**config.mk**
```make
export PLATFORM = ihp-sg13g2
export DESIGN_NAME = overlay_feeder
export DESIGN_NICKNAME = d
export VERILOG_FILES = /design/src/rtl/overlay_feeder.sv
export SDC_FILE = /design/constraint.sdc
export NUM_CORES = 1
export LEC_CHECK = 0
export BUFFER_PORTS_ARGS = -buffer_cell sg13g2_buf_2
export CORE_MARGIN = 20
export CORE_UTILIZATION = 54
export CTS_CLUSTER_DIAMETER = 80
export DETAILED_ROUTE_END_ITERATION = 8
export GPL_ROUTABILITY_DRIVEN = 0
export PLACE_DENSITY = 0.82
export SLEW_MARGIN = 20
export SYNTH_ARGS = -nofsm -noshare
export SYNTH_HDL_FRONTEND = slang
export SYNTH_SLANG_ARGS = --single-unit
```
**constraint.sdc**
```tcl
create_clock -name clk -period 1.9 [get_ports clk]
set_input_delay 0.19 -clock clk [delete_from_list [all_inputs] [get_ports clk]]
set_output_delay 0.19 -clock clk [all_outputs]
set_load 0.01 [all_outputs]
```
**src/rtl/overlay_feeder.sv**
```systemverilog
// overlay_feeder: splits one host stream into PE instructions, a coefficient
// strobe and blocks of PE_NUM data words, pacing each block with a PE_LAT
// drain wait followed by a one-cycle output-buffer load strobe.
// Ports:
//   clk, rst (async, active-low)    clock / reset
//   start, cfg_inst_cnt, cfg_blk_cnt job request and its configuration
//   s_valid, s_data, s_ready        host stream handshake (s_ready is decoded)
//   inst_in_v, inst_in              instruction beat to the array
//   alpha_v                         coefficient strobe
//   din_overlay_v, din_overlay      data beat to the array input buffer
//   load                            output-buffer parallel-load strobe
//   busy, done                      job status
module overlay_feeder #(
  parameter int DATA_WIDTH = 16,
  parameter int INST_WIDTH = 32,
  parameter int PE_NUM     = 8,
  parameter int PE_LAT     = 12
) (
  input  logic                      clk,
  input  logic                      rst,
  input  logic                      start,
  input  logic [7:0]                cfg_inst_cnt,
  input  logic [15:0]               cfg_blk_cnt,
  input  logic                      s_valid,
  input  logic [2*DATA_WIDTH-1:0]   s_data,
  output logic                      s_ready,
  output logic                      inst_in_v,
  output logic [INST_WIDTH-1:0]     inst_in,
  output logic                      alpha_v,
  output logic                      din_overlay_v,
  output logic [2*DATA_WIDTH-1:0]   din_overlay,
  output logic                      load,
  output logic                      busy,
  output logic                      done
);

  localparam int unsigned WORD_W = 2 * DATA_WIDTH;
  localparam int unsigned BEAT_W = (PE_NUM > 1) ? $clog2(PE_NUM) : 1;
  localparam int unsigned WAIT_W = $clog2(PE_LAT + 1);

  localparam logic [2:0] S_IDLE  = 3'd0;
  localparam logic [2:0] S_INST  = 3'd1;
  localparam logic [2:0] S_ALPHA = 3'd2;
  localparam logic [2:0] S_DATA  = 3'd3;
  localparam logic [2:0] S_WAIT  = 3'd4;
  localparam logic [2:0] S_LOAD  = 3'd5;

  logic [2:0]            state_q, state_d;
  logic [7:0]            inst_total_q, inst_total_d;
  logic [7:0]            inst_cnt_q, inst_cnt_d;
  logic [15:0]           blk_rem_q, blk_rem_d;
  logic [BEAT_W-1:0]     beat_q, beat_d;
  logic [WAIT_W-1:0]     wait_q, wait_d;
  logic                  inst_in_v_d, alpha_v_d, din_v_d, load_d, busy_d, done_d;
  logic [INST_WIDTH-1:0] inst_in_d;
  logic [WORD_W-1:0]     din_d;
  logic                  hs;

  // Ready is a pure state decode so the host never sees a valid->ready path.
  assign s_ready = (state_q == S_INST) || (state_q == S_DATA);
  assign hs      = s_valid & s_ready;

  // State register.
  always_ff @(posedge clk or negedge rst) begin
    if (!rst) state_q <= S_IDLE;
    else      state_q <= state_d;
  end

  // Next state, counters and next values of the registered outputs.
  always_comb begin
    state_d      = state_q;
    inst_total_d = inst_total_q;
    inst_cnt_d   = inst_cnt_q;
    blk_rem_d    = blk_rem_q;
    beat_d       = beat_q;
    wait_d       = wait_q;
    inst_in_v_d  = 1'b0;
    inst_in_d    = inst_in;
    alpha_v_d    = 1'b0;
    din_v_d      = 1'b0;
    din_d        = din_overlay;
    load_d       = 1'b0;
    busy_d       = busy;
    done_d       = 1'b0;
    case (state_q)
      S_IDLE: begin
        if (start) begin
          if (cfg_blk_cnt == 16'd0) begin
            // Empty job: acknowledge and stay idle.
            done_d = 1'b1;
          end else begin
            inst_total_d = cfg_inst_cnt;
            blk_rem_d    = cfg_blk_cnt;
            inst_cnt_d   = 8'd0;
            beat_d       = '0;
            wait_d       = '0;
            busy_d       = 1'b1;
            state_d      = (cfg_inst_cnt != 8'd0) ? S_INST : S_ALPHA;
          end
        end
      end
      S_INST: begin
        if (hs) begin
          inst_in_v_d = 1'b1;
          inst_in_d   = s_data[INST_WIDTH-1:0];
          if (inst_cnt_q == 8'(inst_total_q - 8'd1)) begin
            inst_cnt_d = 8'd0;
            state_d    = S_ALPHA;
          end else begin
            inst_cnt_d = 8'(inst_cnt_q + 8'd1);
          end
        end
      end
      // alpha_v lands one cycle after entry, clear of the last inst_in_v.
      S_ALPHA: begin
        alpha_v_d = 1'b1;
        state_d   = S_DATA;
      end
      S_DATA: begin
        if (hs) begin
          din_v_d = 1'b1;
          din_d   = s_data;
          if (beat_q == BEAT_W'(PE_NUM - 1)) begin
            beat_d  = '0;
            wait_d  = '0;
            state_d = S_WAIT;
          end else begin
            beat_d = BEAT_W'(beat_q + 1'b1);
          end
        end
      end
      S_WAIT: begin
        if (wait_q == WAIT_W'(PE_LAT - 1)) begin
          wait_d  = '0;
          state_d = S_LOAD;
        end else begin
          wait_d = WAIT_W'(wait_q + 1'b1);
        end
      end
      S_LOAD: begin
        load_d    = 1'b1;
        blk_rem_d = 16'(blk_rem_q - 16'd1);
        if (blk_rem_q == 16'd1) begin
          done_d  = 1'b1;
          busy_d  = 1'b0;
          state_d = S_IDLE;
        end else begin
          state_d = S_DATA;
        end
      end
      default: state_d = S_IDLE;
    endcase
  end

  // Counters, latched configuration and registered outputs.
  always_ff @(posedge clk or negedge rst) begin
    if (!rst) begin
      inst_total_q  <= 8'd0;
      inst_cnt_q    <= 8'd0;
      blk_rem_q     <= 16'd0;
      beat_q        <= '0;
      wait_q        <= '0;
      inst_in_v     <= 1'b0;
      inst_in       <= '0;
      alpha_v       <= 1'b0;
      din_overlay_v <= 1'b0;
      din_overlay   <= '0;
      load          <= 1'b0;
      busy          <= 1'b0;
      done          <= 1'b0;
    end else begin
      inst_total_q  <= inst_total_d;
      inst_cnt_q    <= inst_cnt_d;
      blk_rem_q     <= blk_rem_d;
      beat_q        <= beat_d;
      wait_q        <= wait_d;
      inst_in_v     <= inst_in_v_d;
      inst_in       <= inst_in_d;
      alpha_v       <= alpha_v_d;
      din_overlay_v <= din_v_d;
      din_overlay   <= din_d;
      load          <= load_d;
      busy          <= busy_d;
      done          <= done_d;
    end
  end

endmodule

```
# Word level (Yosys, flattened, before mapping)
# Cells that the tools add are included.
# word_totals
mem_count	0
out_inout_bits	71
elab_cells	97
romBits	0
in_bits	60
ff_bits	112
mem_bits_rw	0
latchBits	0
# op_classes
n_shift	0
mul	0
reduce_logical	17
n_eq_ne	17
n_bitwise	2
addsub	5
n_div	0
mux	42
magnitude_cmp	0
# op_table
op	count
$mux W3	11
$mux W16	2
$mux W8	4
$pmux W16 S2	1
$mux W4	5
$pmux W3 S6	1
$eq A16 B1 Y1 const B	1
$logic_not A16 Y1	1
$pmux W8 S2	1
$sub A16 B1 Y16 const B	1
$ne A2 B2 Y1 const B	6
$pmux W4 S3	1
$reduce_and A4 Y1	3
$mux W1	11
$eq A3 B3 Y1 const B	3
$add A8 B1 Y8 const B	1
$eq A8 B8 Y1	1
$reduce_bool A8 Y1	1
$sub A8 B1 Y8 const B	1
$reduce_and A7 Y1	1
$eq A3 B2 Y1 const B	2
$pmux W3 S2	1
$reduce_and A3 Y1	2
$reduce_bool A2 Y1	3
14 further kinds	18

# Depth between registers and ports, before layout
# Gate-level depths: netlist of run 1.
# depth
ltp_word	5
mapped_depth	10

# Worst setup path after synthesis of run 1
# No wires, ideal clock.
# synth_path
kind	reg-to-reg
from	register inst_total_q[0]
to	register state_q[0]
t_arrival_ns	1.264
setup_time_ns	0.122
path_slack_ns	0.514
stages_incl_launch_ff	10
required_ns	1.778
path_cell_list	dfrbpq_1 buf_8 or4_1 buf_4 nor4_2 a21oi_1 a221oi_1 a21oi_2 nor2_1 mux2_1
# synth_between
elab_chain_cells	4
# synth_lines
item	line	rtl
from (decl)	49	logic [7:0] inst_total_q, inst_total_d;
from (signal assigned)	172	inst_total_q <= inst_total_d;
$sub A8 B1 Y8	106	if (inst_cnt_q == 8'(inst_total_q - 8'd1)) begin
$eq A8 B8 Y1	106	
$ne A2 B1 Y1 (no source line)	-	
$reduce_and A7 Y1 (no source line)	-	
to (signal assigned)	66	else state_q <= state_d;
to (decl)	48	logic [2:0] state_q, state_d;
# Every way passes these cells.
# A chain may end at the register's enable or synchronous reset.

# Worst setup path in the final report of run 1
# layout_path
from	register inst_total_q[0]
to	register inst_cnt_q[1]
# layout_between
elab_chain_cells	5
# layout_lines
item	line	rtl
$sub A8 B1 Y8	106	
$eq A8 B8 Y1	106	
$mux W8	106	
$mux W8	103	if (hs) begin
$pmux W8 S2	85	case (state_q)
to (signal assigned)	173	inst_cnt_q <= inst_cnt_d;
to (decl)	50	logic [7:0] inst_cnt_q, inst_cnt_d;
# Every way passes these cells. The select of a mux whose other input is x is not followed.

==> flow_summary.ini, run 1 <==
[power_and_ir_drop]
internal_power_mw = 6.56
power_switching_mw = 2.19
power_density_mw_per_mm2 = 800
pwr-share-seq = 0.583
p_leak_nw = 448
pwr-share-clk = 0.134
ir_worst_vdd_mv = 8.07
switching_share = 0.250
combPwrFrac = 0.283

[layout]
area_delta_synth_final_pct = 16.5
drive_above_1_share = 0.270
final_area_mm2 = 0.0109
antenna_cells = 0
finish.net_count = 672

[critical_path]
worstSetupPathType = reg2reg
crit_path_end_kind = register
cp_max_fo = 7
cp.required_ns = 2.12
cp.arrival_ns = 1.78
critPathLaunchType = register

[detailed_routing]
drt_iter0_markers = 189
drcViolationCount = 0
drt_first_pass_iters = 4
vias_per_cell = 6.30
routed_wl_um = 17900
postRouteAntennaNets = 0
wl_per_cell_um = 29.4
route.vias.total = 3841

[floorplanning]
taps = 0
die_w_um = 172
std_cell_rows = 34
die_h_um = 172
initial_core_util = 0.555
core_mm2 = 0.0169
die-area_mm2 = 0.0295
ios = 131

[timing]
finalHoldViolations = 0
relSlewSlack = 0.889
drv_fanout = 1
rsz0062_at_grt = false
drv_slew = 0
setup_violations = 0
clock.fmax_mhz = 642
setup_tns_ns = 0
final.setup_skew_ns = 0.00508
worstMarginPinSlew_ns = 0.278
period_share = 0.820
period_needed_ns = 1.56

[global_routing]
grt_max_degree = 17
grt_pass1_vias = 4034
grt_usage = 0.0806
antenna_found_initial = 0
grt_pass1_wl_um = 26900
grt-ovfl-total = 0

[logic_synthesis]
synth_area_mm2 = 0.00939
yosysWarnings = 1
yosys_register_bits = 112
synth_top_area_frac = 0.585
synthTopCellsByArea = dfrbpq_1 (58%), mux2_1 (14%), o21ai_1 (3.3%), nand2_1 (2.0%), nor3_1 (1.8%)
synth_seq_area_share = 0.585
synth.avg_cell_area_um2 = 20.8
yosys.area.top_type = dfrbpq_1
synth_nets = 512
ys_types = 31
synthCells = 452

[cts]
cts_resized = 0
cts_tree = built
htreeDepth = 4
numCtsBuffers = 17
clkSinkCount = 112
clkTransAtPathRegs_ns = 0.04
clk_latency_ns = 0.34
ctsRootBufferMaster = buf_4
cts.hold.buffers_added = 0
cts_setup_buffers = 0
cts.path.max_buffers = 2

[hold_path]
hold_path_class = in2reg

[run_status]
failed_checks = fanout limit
status = finished with violations

[placement]
io_buffers = 130
hpwl_um = 14200
dpl_cell_area_mm2 = 0.0105

[flow_run]
drv_cap = 0
==> state kept, by name, indices dropped and copies added (netlist names), 3 cells and up <==
signal        flops
din_overlay      32
inst_in          32
blk_rem_q        16
inst_cnt_q        8
inst_total_q      8
wait_q            4
beat_q            3
state_q           3
==> routing by layer <==
layer / part of all wire / wire (um) / GRT usage / up-vias
Metal2: 0.52 / 9300 / 0.198 / 1770
Metal3: 0.46 / 8330 / 0.131 / 70
Metal5: 0 / 0 / 0 / -
Metal4: 0.017 / 305 / 0 / 0
Metal1: - / - / - / 2001
==> path summary, 6_finish.rpt <==
| path | start | end | slack [ns] | depth (start not counted) |
|---|---|---|---|---|
| worst max-delay path | inst_total_q[0] | inst_cnt_q[1] | 0.34 | 8 |
| max in group asynchronous | rst | inst_in[19] | 1.21 | 4 |
| worst min register to register | beat_q[2] | beat_q[2] | 0.30 | 1 |
| worst max register to register | inst_total_q[0] | inst_cnt_q[1] | 0.34 | 8 |
| worst min-delay path | cfg_blk_cnt[14] | blk_rem_q[14] | 0.03 | 3 |
| min in group asynchronous | rst | inst_in[10] | 0.24 | 2 |
==> Yosys cell counts, drive strengths merged <==
master / n
nor4: 16
nand4: 6
nand3b: 6
and2: 7
a21oi: 21
nor2: 23
and3: 1
a22oi: 6
inv: 27
mux2: 75
dfrbpq: 112
a21o: 5
nor2b: 3
nand3: 13
or2: 2
o21ai: 34
buf: 26
xor2: 3
nor3: 19
nand2b: 10
xnor2: 3
or4: 1
nand2: 26
a221oi: 7
==> logic make-up after synthesis <==
family          share of synthesized area
mux                                 0.145
xor+xnor                          0.00928
buf+inv                            0.0472
compound gates                     0.0806
simple gates                        0.133
flops                               0.585
==> power by group through the flow <==
| stage | Clock, mW | Combinational [mW] | Sequential, mW |
|---|---|---|---|
| after floorplan | 0 | 1.56 | 5.12 |
| final | 1.17 | 2.48 | 5.10 |
| after global routing | 1.26 | 2.70 | 5.18 |
| after global placement | 0 | 2.43 | 5.08 |
| after CTS | 1.19 | 2.50 | 5.10 |
| after detailed placement | 0 | 2.48 | 5.13 |
==> worst max-delay path, stage by stage (launching register included) <==
cell,delay [ns]
dfrbpq_1,0.23
or4_1,0.29
nor4_2,0.13
a21oi_1,0.05
a221oi_1,0.23
a21oi_2,0.19
buf_1,0.18
a21oi_2,0.09
o21ai_1,0.06
==> metrics by stage <==
step	power [mW]	hold slack, ns	cells	utilization	setup slack [ns]
final	8.75	0.0343	610	0.647	0.341
after global routing	9.15	0.0165	610	0.647	0.183
after CTS	8.80	0.0199	610	0.647	0.330
after detailed placement	7.61	0.291	593	0.624	0.255
after global placement	7.51	0.283	593	0.624	0.367
after floorplan	6.68	0.266	452	-	0.514
==> layout by cell type (no fill, tap or decap), drive strengths merged, types with 2 or more instances in the layout <==
| cell type | Yosys | final |
|---|---|---|
| mux2 | 75 | 75 |
| nand3 | 13 | 13 |
| o21ai | 34 | 34 |
| nand3b | 6 | 6 |
| dfrbpq | 112 | 112 |
| xor2 | 3 | 3 |
| nand2b | 10 | 10 |
| a21o | 5 | 5 |
| nand2 | 26 | 26 |
| nor4 | 16 | 16 |
| a22oi | 6 | 6 |
| a221oi | 7 | 7 |
| nor2 | 23 | 23 |
| nor2b | 3 | 3 |
| nor3 | 19 | 19 |
| a21oi | 21 | 21 |
| and2 | 7 | 7 |
| buf | 26 | 184 |
| inv | 27 | 27 |
| nand4 | 6 | 6 |
| or2 | 2 | 2 |
| xnor2 | 3 | 3 |
==> final cells by class <==
type / instances / area, um^2
Clock buffer: 17 / 392
Timing Repair Buffer: 167 / 1460
Sequential cell: 112 / 5490
Fill cell: 788 / 5970
Multi-Input combinational cell: 287 / 3460
Inverter: 27 / 147
No activity file was read; power rests on OpenSTA's default activity.
==> inputs of run 2 (changes only) <==
Settings changed: CORE_UTILIZATION 54 to 49, PLACE_DENSITY 0.82 to 0.78.
Clock period 1.9 ns to 1.3 ns, I/O delays scaled along.
==> run 2 against run 1 <==
Compared with the run above: the flow finishes with violations (fanout limit, setup timing); critical endpoint is now state_q[1]; die area grew 7.8%; fmax grew 12%; global-route usage grew 0.84 points; non-clock buffer count grew 108; setup slack lost 0.44 ns; highest routed layer unchanged; largest power group unchanged; power grew 55%; sequential share of layout area shrank 5.9 points; register-to-register slack lost 0.44 ns; sequential cell count is the same.
==> flow_summary.ini, run 2 (synthesis gave the netlist of run 1 again) <==
[run_status]
status = finished with violations
failed_checks = fanout limit, setup timing

[floorplanning]
die_h_um = 178
initial_core_util = 0.513
core_mm2 = 0.0183
die-area_mm2 = 0.0318
std_cell_rows = 35
ios = 131
die_w_um = 178
taps = 0

[cts]
numCtsBuffers = 17
htreeDepth = 4
cts.path.max_buffers = 2
clkSinkCount = 112
cts_tree = built
clk_latency_ns = 0.33
clkTransAtPathRegs_ns = 0.04
ctsRootBufferMaster = buf_4

[layout]
antenna_cells = 0
drive_above_1_share = 0.281
stdcell_count = 718
final_cell_mix = buf_2 (145), dfrbpq_1 (108), mux2_1 (75)
final_core_utilization = 0.678
area_delta_synth_final_pct = 32.2
final_common_cell = buf_2
largestRegisters = din_overlay x32, inst_in x32, blk_rem_q x16
final_area_mm2 = 0.0124
fillers = 812
finish.net_count = 780

[placement]
dp.cells = 643
dpl_cell_area_mm2 = 0.0110
place_ws_ns = -0.0852
hpwl_um = 15600
io_buffers = 130

[timing]
setup_violations = 10
drv_slew = 0
period_needed_ns = 1.40
worstMarginPinSlew_ns = 0.251
setup_tns_ns = -0.529
fin_ws_ns = -0.0966
period_share = 1.07
relSlewSlack = 0.900
holdWs_ns = 0.0189
drv_fanout = 1
final.setup_skew_ns = 0.00682
clock.fmax_mhz = 716
rsz0062_at_grt = true
finalHoldViolations = 0

[power_and_ir_drop]
power_switching_mw = 3.50
p_leak_nw = 473
power_density_mw_per_mm2 = 1090
switching_share = 0.259
power.total_mw = 13.5
combPwrFrac = 0.322
pwr-share-seq = 0.550
pwr-share-clk = 0.127
internal_power_mw = 10.0
ir_worst_vdd_mv = 8.53

[global_routing]
grt-ovfl-total = 0
grt_pass1_wl_um = 32300
antenna_found_initial = 0
grt_usage = 0.0890
grt_max_degree = 17
grt_pass1_vias = 4488

[critical_path]
critPathLaunchType = register
cp.arrival_ns = 1.61
cp.required_ns = 1.52
worstSetupPathType = reg2reg
crit_path_end_kind = register
cp_max_fo = 4

[detailed_routing]
route.vias.total = 4357
vias_per_cell = 6.07
drcViolationCount = 0
postRouteAntennaNets = 0
drt_first_pass_iters = 4
wl_per_cell_um = 29.9
routed_wl_um = 21500
drt_iter0_markers = 222

[hold_path]
hold_path_class = in2reg

[flow_run]
drv_cap = 0
==> run 2: critical path, stage by stage (launching register included) <==
cell and delay, ns:
dfrbpq_1 0.19, or4_1 0.13, buf_2 0.11, buf_1 0.07, nand4_1 0.11, a221oi_1 0.23
a21oi_2 0.16, buf_1 0.11, nor4_2 0.08, a21o_1 0.10
==> run 2: final cells by class <==
cell class	instances	area, um^2	area share
sequential	112	5490	0.443
clock buffer	17	392	0.0316
multi-input combinational	287	3530	0.284
inverter	27	147	0.0118
timing repair buffer	275	2850	0.229
==> run 2: worst paths after layout <==
kind	startpoint	end	slack [ns]	cells after the start
setup / recovery	inst_total_q[1]	state_q[1]	-0.1	9
hold / removal	cfg_inst_cnt[1]	inst_total_q[1]	0.02	2
setup reg to reg	inst_total_q[1]	state_q[1]	-0.1	9
hold reg to reg	blk_rem_q[7]	blk_rem_q[7]	0.30	2
max in group asynchronous	rst	din_overlay[10]	0.72	3
min in group asynchronous	rst	inst_in[31]	0.07	1
==> run 2: layer usage <==
layer / GRT usage / wire [um] / vias to the layer above / share of wire
Metal5: 0 / 0 / - / 0
Metal4: 0 / 478 / 0 / 0.022
Metal3: 0.131 / 9110 / 106 / 0.42
Metal2: 0.238 / 11900 / 2030 / 0.55
Metal1: - / - / 2221 / -
==> run 2: repair_timing <==
action                     4_1_cts  5_1_grt
setup endpoints to repair       10       50
pin swaps                        4        9
hold buffers                    48        1
hold endpoints to repair        72        1
resized for setup                2       20
setup buffers                    2        7
==> run 2: power by group through the flow <==
| stage | clock network [mW] | logic (mW) | registers (mW) |
|---|---|---|---|
| CTS | 1.75 | 4.26 | 7.40 |
| finish | 1.72 | 4.36 | 7.45 |
| global route | 1.87 | 4.72 | 7.56 |
| global placement | 0 | 3.97 | 7.37 |
| floorplan | 0 | 2.30 | 7.49 |
| detailed placement | 0 | 4.11 | 7.44 |
==> inputs of run 3 (changes only) <==
Clock period 1.3 ns to 1.26 ns, I/O delays scaled along.
==> run 3 against run 2 <==
Compared with the run above: the run still ends with fanout limit, setup timing unresolved; die area stayed put; design area is 0.25% higher; sequential cell count stayed put; critical path depth is 1 lower; count of clock-buffer cells in the layout stayed put; core utilization is 0.17 points higher; global-route usage is 0.26 points lower; final cell count is 1.7% higher; via count is 0.25% higher.
==> flow_summary.ini, run 3 (synthesis gave the netlist of run 1 again) <==
[critical_path]
critPathLaunchType = register
path_cells = or4_1 > xnor2_1 > a21oi_1 > a221oi_1 > a21oi_2 > buf_2 > o21ai_1 > o21ai_1
cp_max_fo = 4
cpMostUsedCell = o21ai_1
worstSetupPathType = reg2reg
crit_path_top_delay_cell = or4_1
path_buf_inv = 1
cp.arrival_ns = 1.53
cpLargestDelayFamily = compound AO/OA/AOI/OAI gates
crit_path_end_kind = register
slowest_delay_ns = 0.26
cp.required_ns = 1.47

[cts]
clkSinkCount = 112
clkTransAtPathRegs_ns = 0.04
cts_tree = built
htreeDepth = 4
clk_latency_ns = 0.33
ctsRootBufferMaster = buf_4
numCtsBuffers = 17
cts.path.max_buffers = 2

[timing]
period_share = 1.05
setup_violations = 11
drv_slew = 0
final.setup_skew_ns = 0.00628
relSlewSlack = 0.897
rsz0062_at_grt = true
fin_ws_ns = -0.0661
holdWs_ns = 0.0246
clock.fmax_mhz = 754
setup_tns_ns = -0.475
period_needed_ns = 1.33
finalHoldViolations = 0
worstMarginPinSlew_ns = 0.259
drv_fanout = 1

[layout]
stdcell_count = 730
final_core_utilization = 0.680
area_delta_synth_final_pct = 32.5
largestRegisters = din_overlay x32, inst_in x32, blk_rem_q x16
final_common_cell = buf_2
final_cell_mix = buf_2 (151), dfrbpq_1 (106), buf_1 (82)
fillers = 810
finish.net_count = 792
drive_above_1_share = 0.286
antenna_cells = 0

[placement]
hpwl_um = 15500
place_ws_ns = -0.123
dp.cells = 656
io_buffers = 130

[global_routing]
grt-ovfl-total = 0
grt_pass1_vias = 4469
antenna_found_initial = 0
grt_usage = 0.0864
grt_pass1_wl_um = 31300
grt_max_degree = 17

[floorplanning]
die_w_um = 178
std_cell_rows = 35
die-area_mm2 = 0.0318
initial_core_util = 0.513
ios = 131
die_h_um = 178
taps = 0
core_mm2 = 0.0183

[power_and_ir_drop]
p_leak_nw = 470
power_density_mw_per_mm2 = 1120
ir_worst_vdd_mv = 16.5

[detailed_routing]
route.vias.total = 4368
drcViolationCount = 0
routed_wl_um = 21000
drt_first_pass_iters = 6
dr_wl_metal4_um = 468
wl_metal2_um = 11300
wl_per_cell_um = 28.8
drt_iter0_markers = 178
metal3_length_um = 9180
postRouteAntennaNets = 0
vias_per_cell = 5.98
top_layer_used = Metal5

[hold_path]
hold_path_class = in2reg

[flow_run]
drv_cap = 0

[run_status]
status = finished with violations
failed_checks = fanout limit, setup timing
==> run 3: timing repair <==
action	CTS	global route
hold buffers	45	1
pin swaps	11	11
hold endpoints to repair	72	1
setup endpoints to repair	12	59
gates resized for setup	8	18
setup buffers	6	7
==> run 3: cell type report <==
class	instances	area, um^2	area share
Clock buffer	17	392	0.0315
Timing Repair Buffer	287	2860	0.230
Sequential cell	112	5500	0.442
Multi-Input combinational cell	287	3540	0.285
Inverter	27	147	0.0118
==> run 3: power by group <==
group	total (mW)	internal (mW)	switching (mW)
clock	1.76	0.958	0.803
sequential	7.67	7.00	0.662
combinational	4.45	2.33	2.12
==> run 3: per-layer routing <==
metal | track usage | vias to the layer above
Metal5 | 0 | -
Metal4 | 0.000716 | 6
Metal3 | 0.134 | 94
Metal2 | 0.221 | 2013
Metal1 | - | 2255
==> run 3: through the flow <==
| stage | power [mW] | area (um^2) |
|---|---|---|
| 3_3_place_gp | 11.7 | 11100 |
| 6_report | 13.9 | 12400 |
| 5_1_grt | 14.5 | 12400 |
| 2_1_floorplan | 10.1 | 9400 |
| 4_1_cts | 13.8 | 12300 |
| 3_5_place_dp | 11.9 | 11100 |
==> run 3: tightest hold or removal path, delay by kind of cell <==
family,cells,cell delay (ns)
AO/OA/AOI/OAI,1,0.07
buffers and inverters,1,0.06
AND/OR/NAND/NOR,1,0.04
==> run 3: final timing paths <==
kind | startpoint | endpoint | slack (ns) | cells past startpoint
worst min-delay path | cfg_blk_cnt[7] | blk_rem_q[7] | 0.02 | 3
min in group asynchronous | rst | blk_rem_q[5] | 0.04 | 1
max in group asynchronous | rst | state_q[1] | 0.69 | 4
worst min register to register | beat_q[2] | beat_q[2] | 0.31 | 1
worst max-delay path | inst_total_q[0] | inst_cnt_q[4] | -0.07 | 8
worst max register to register | inst_total_q[0] | inst_cnt_q[4] | -0.07 | 8
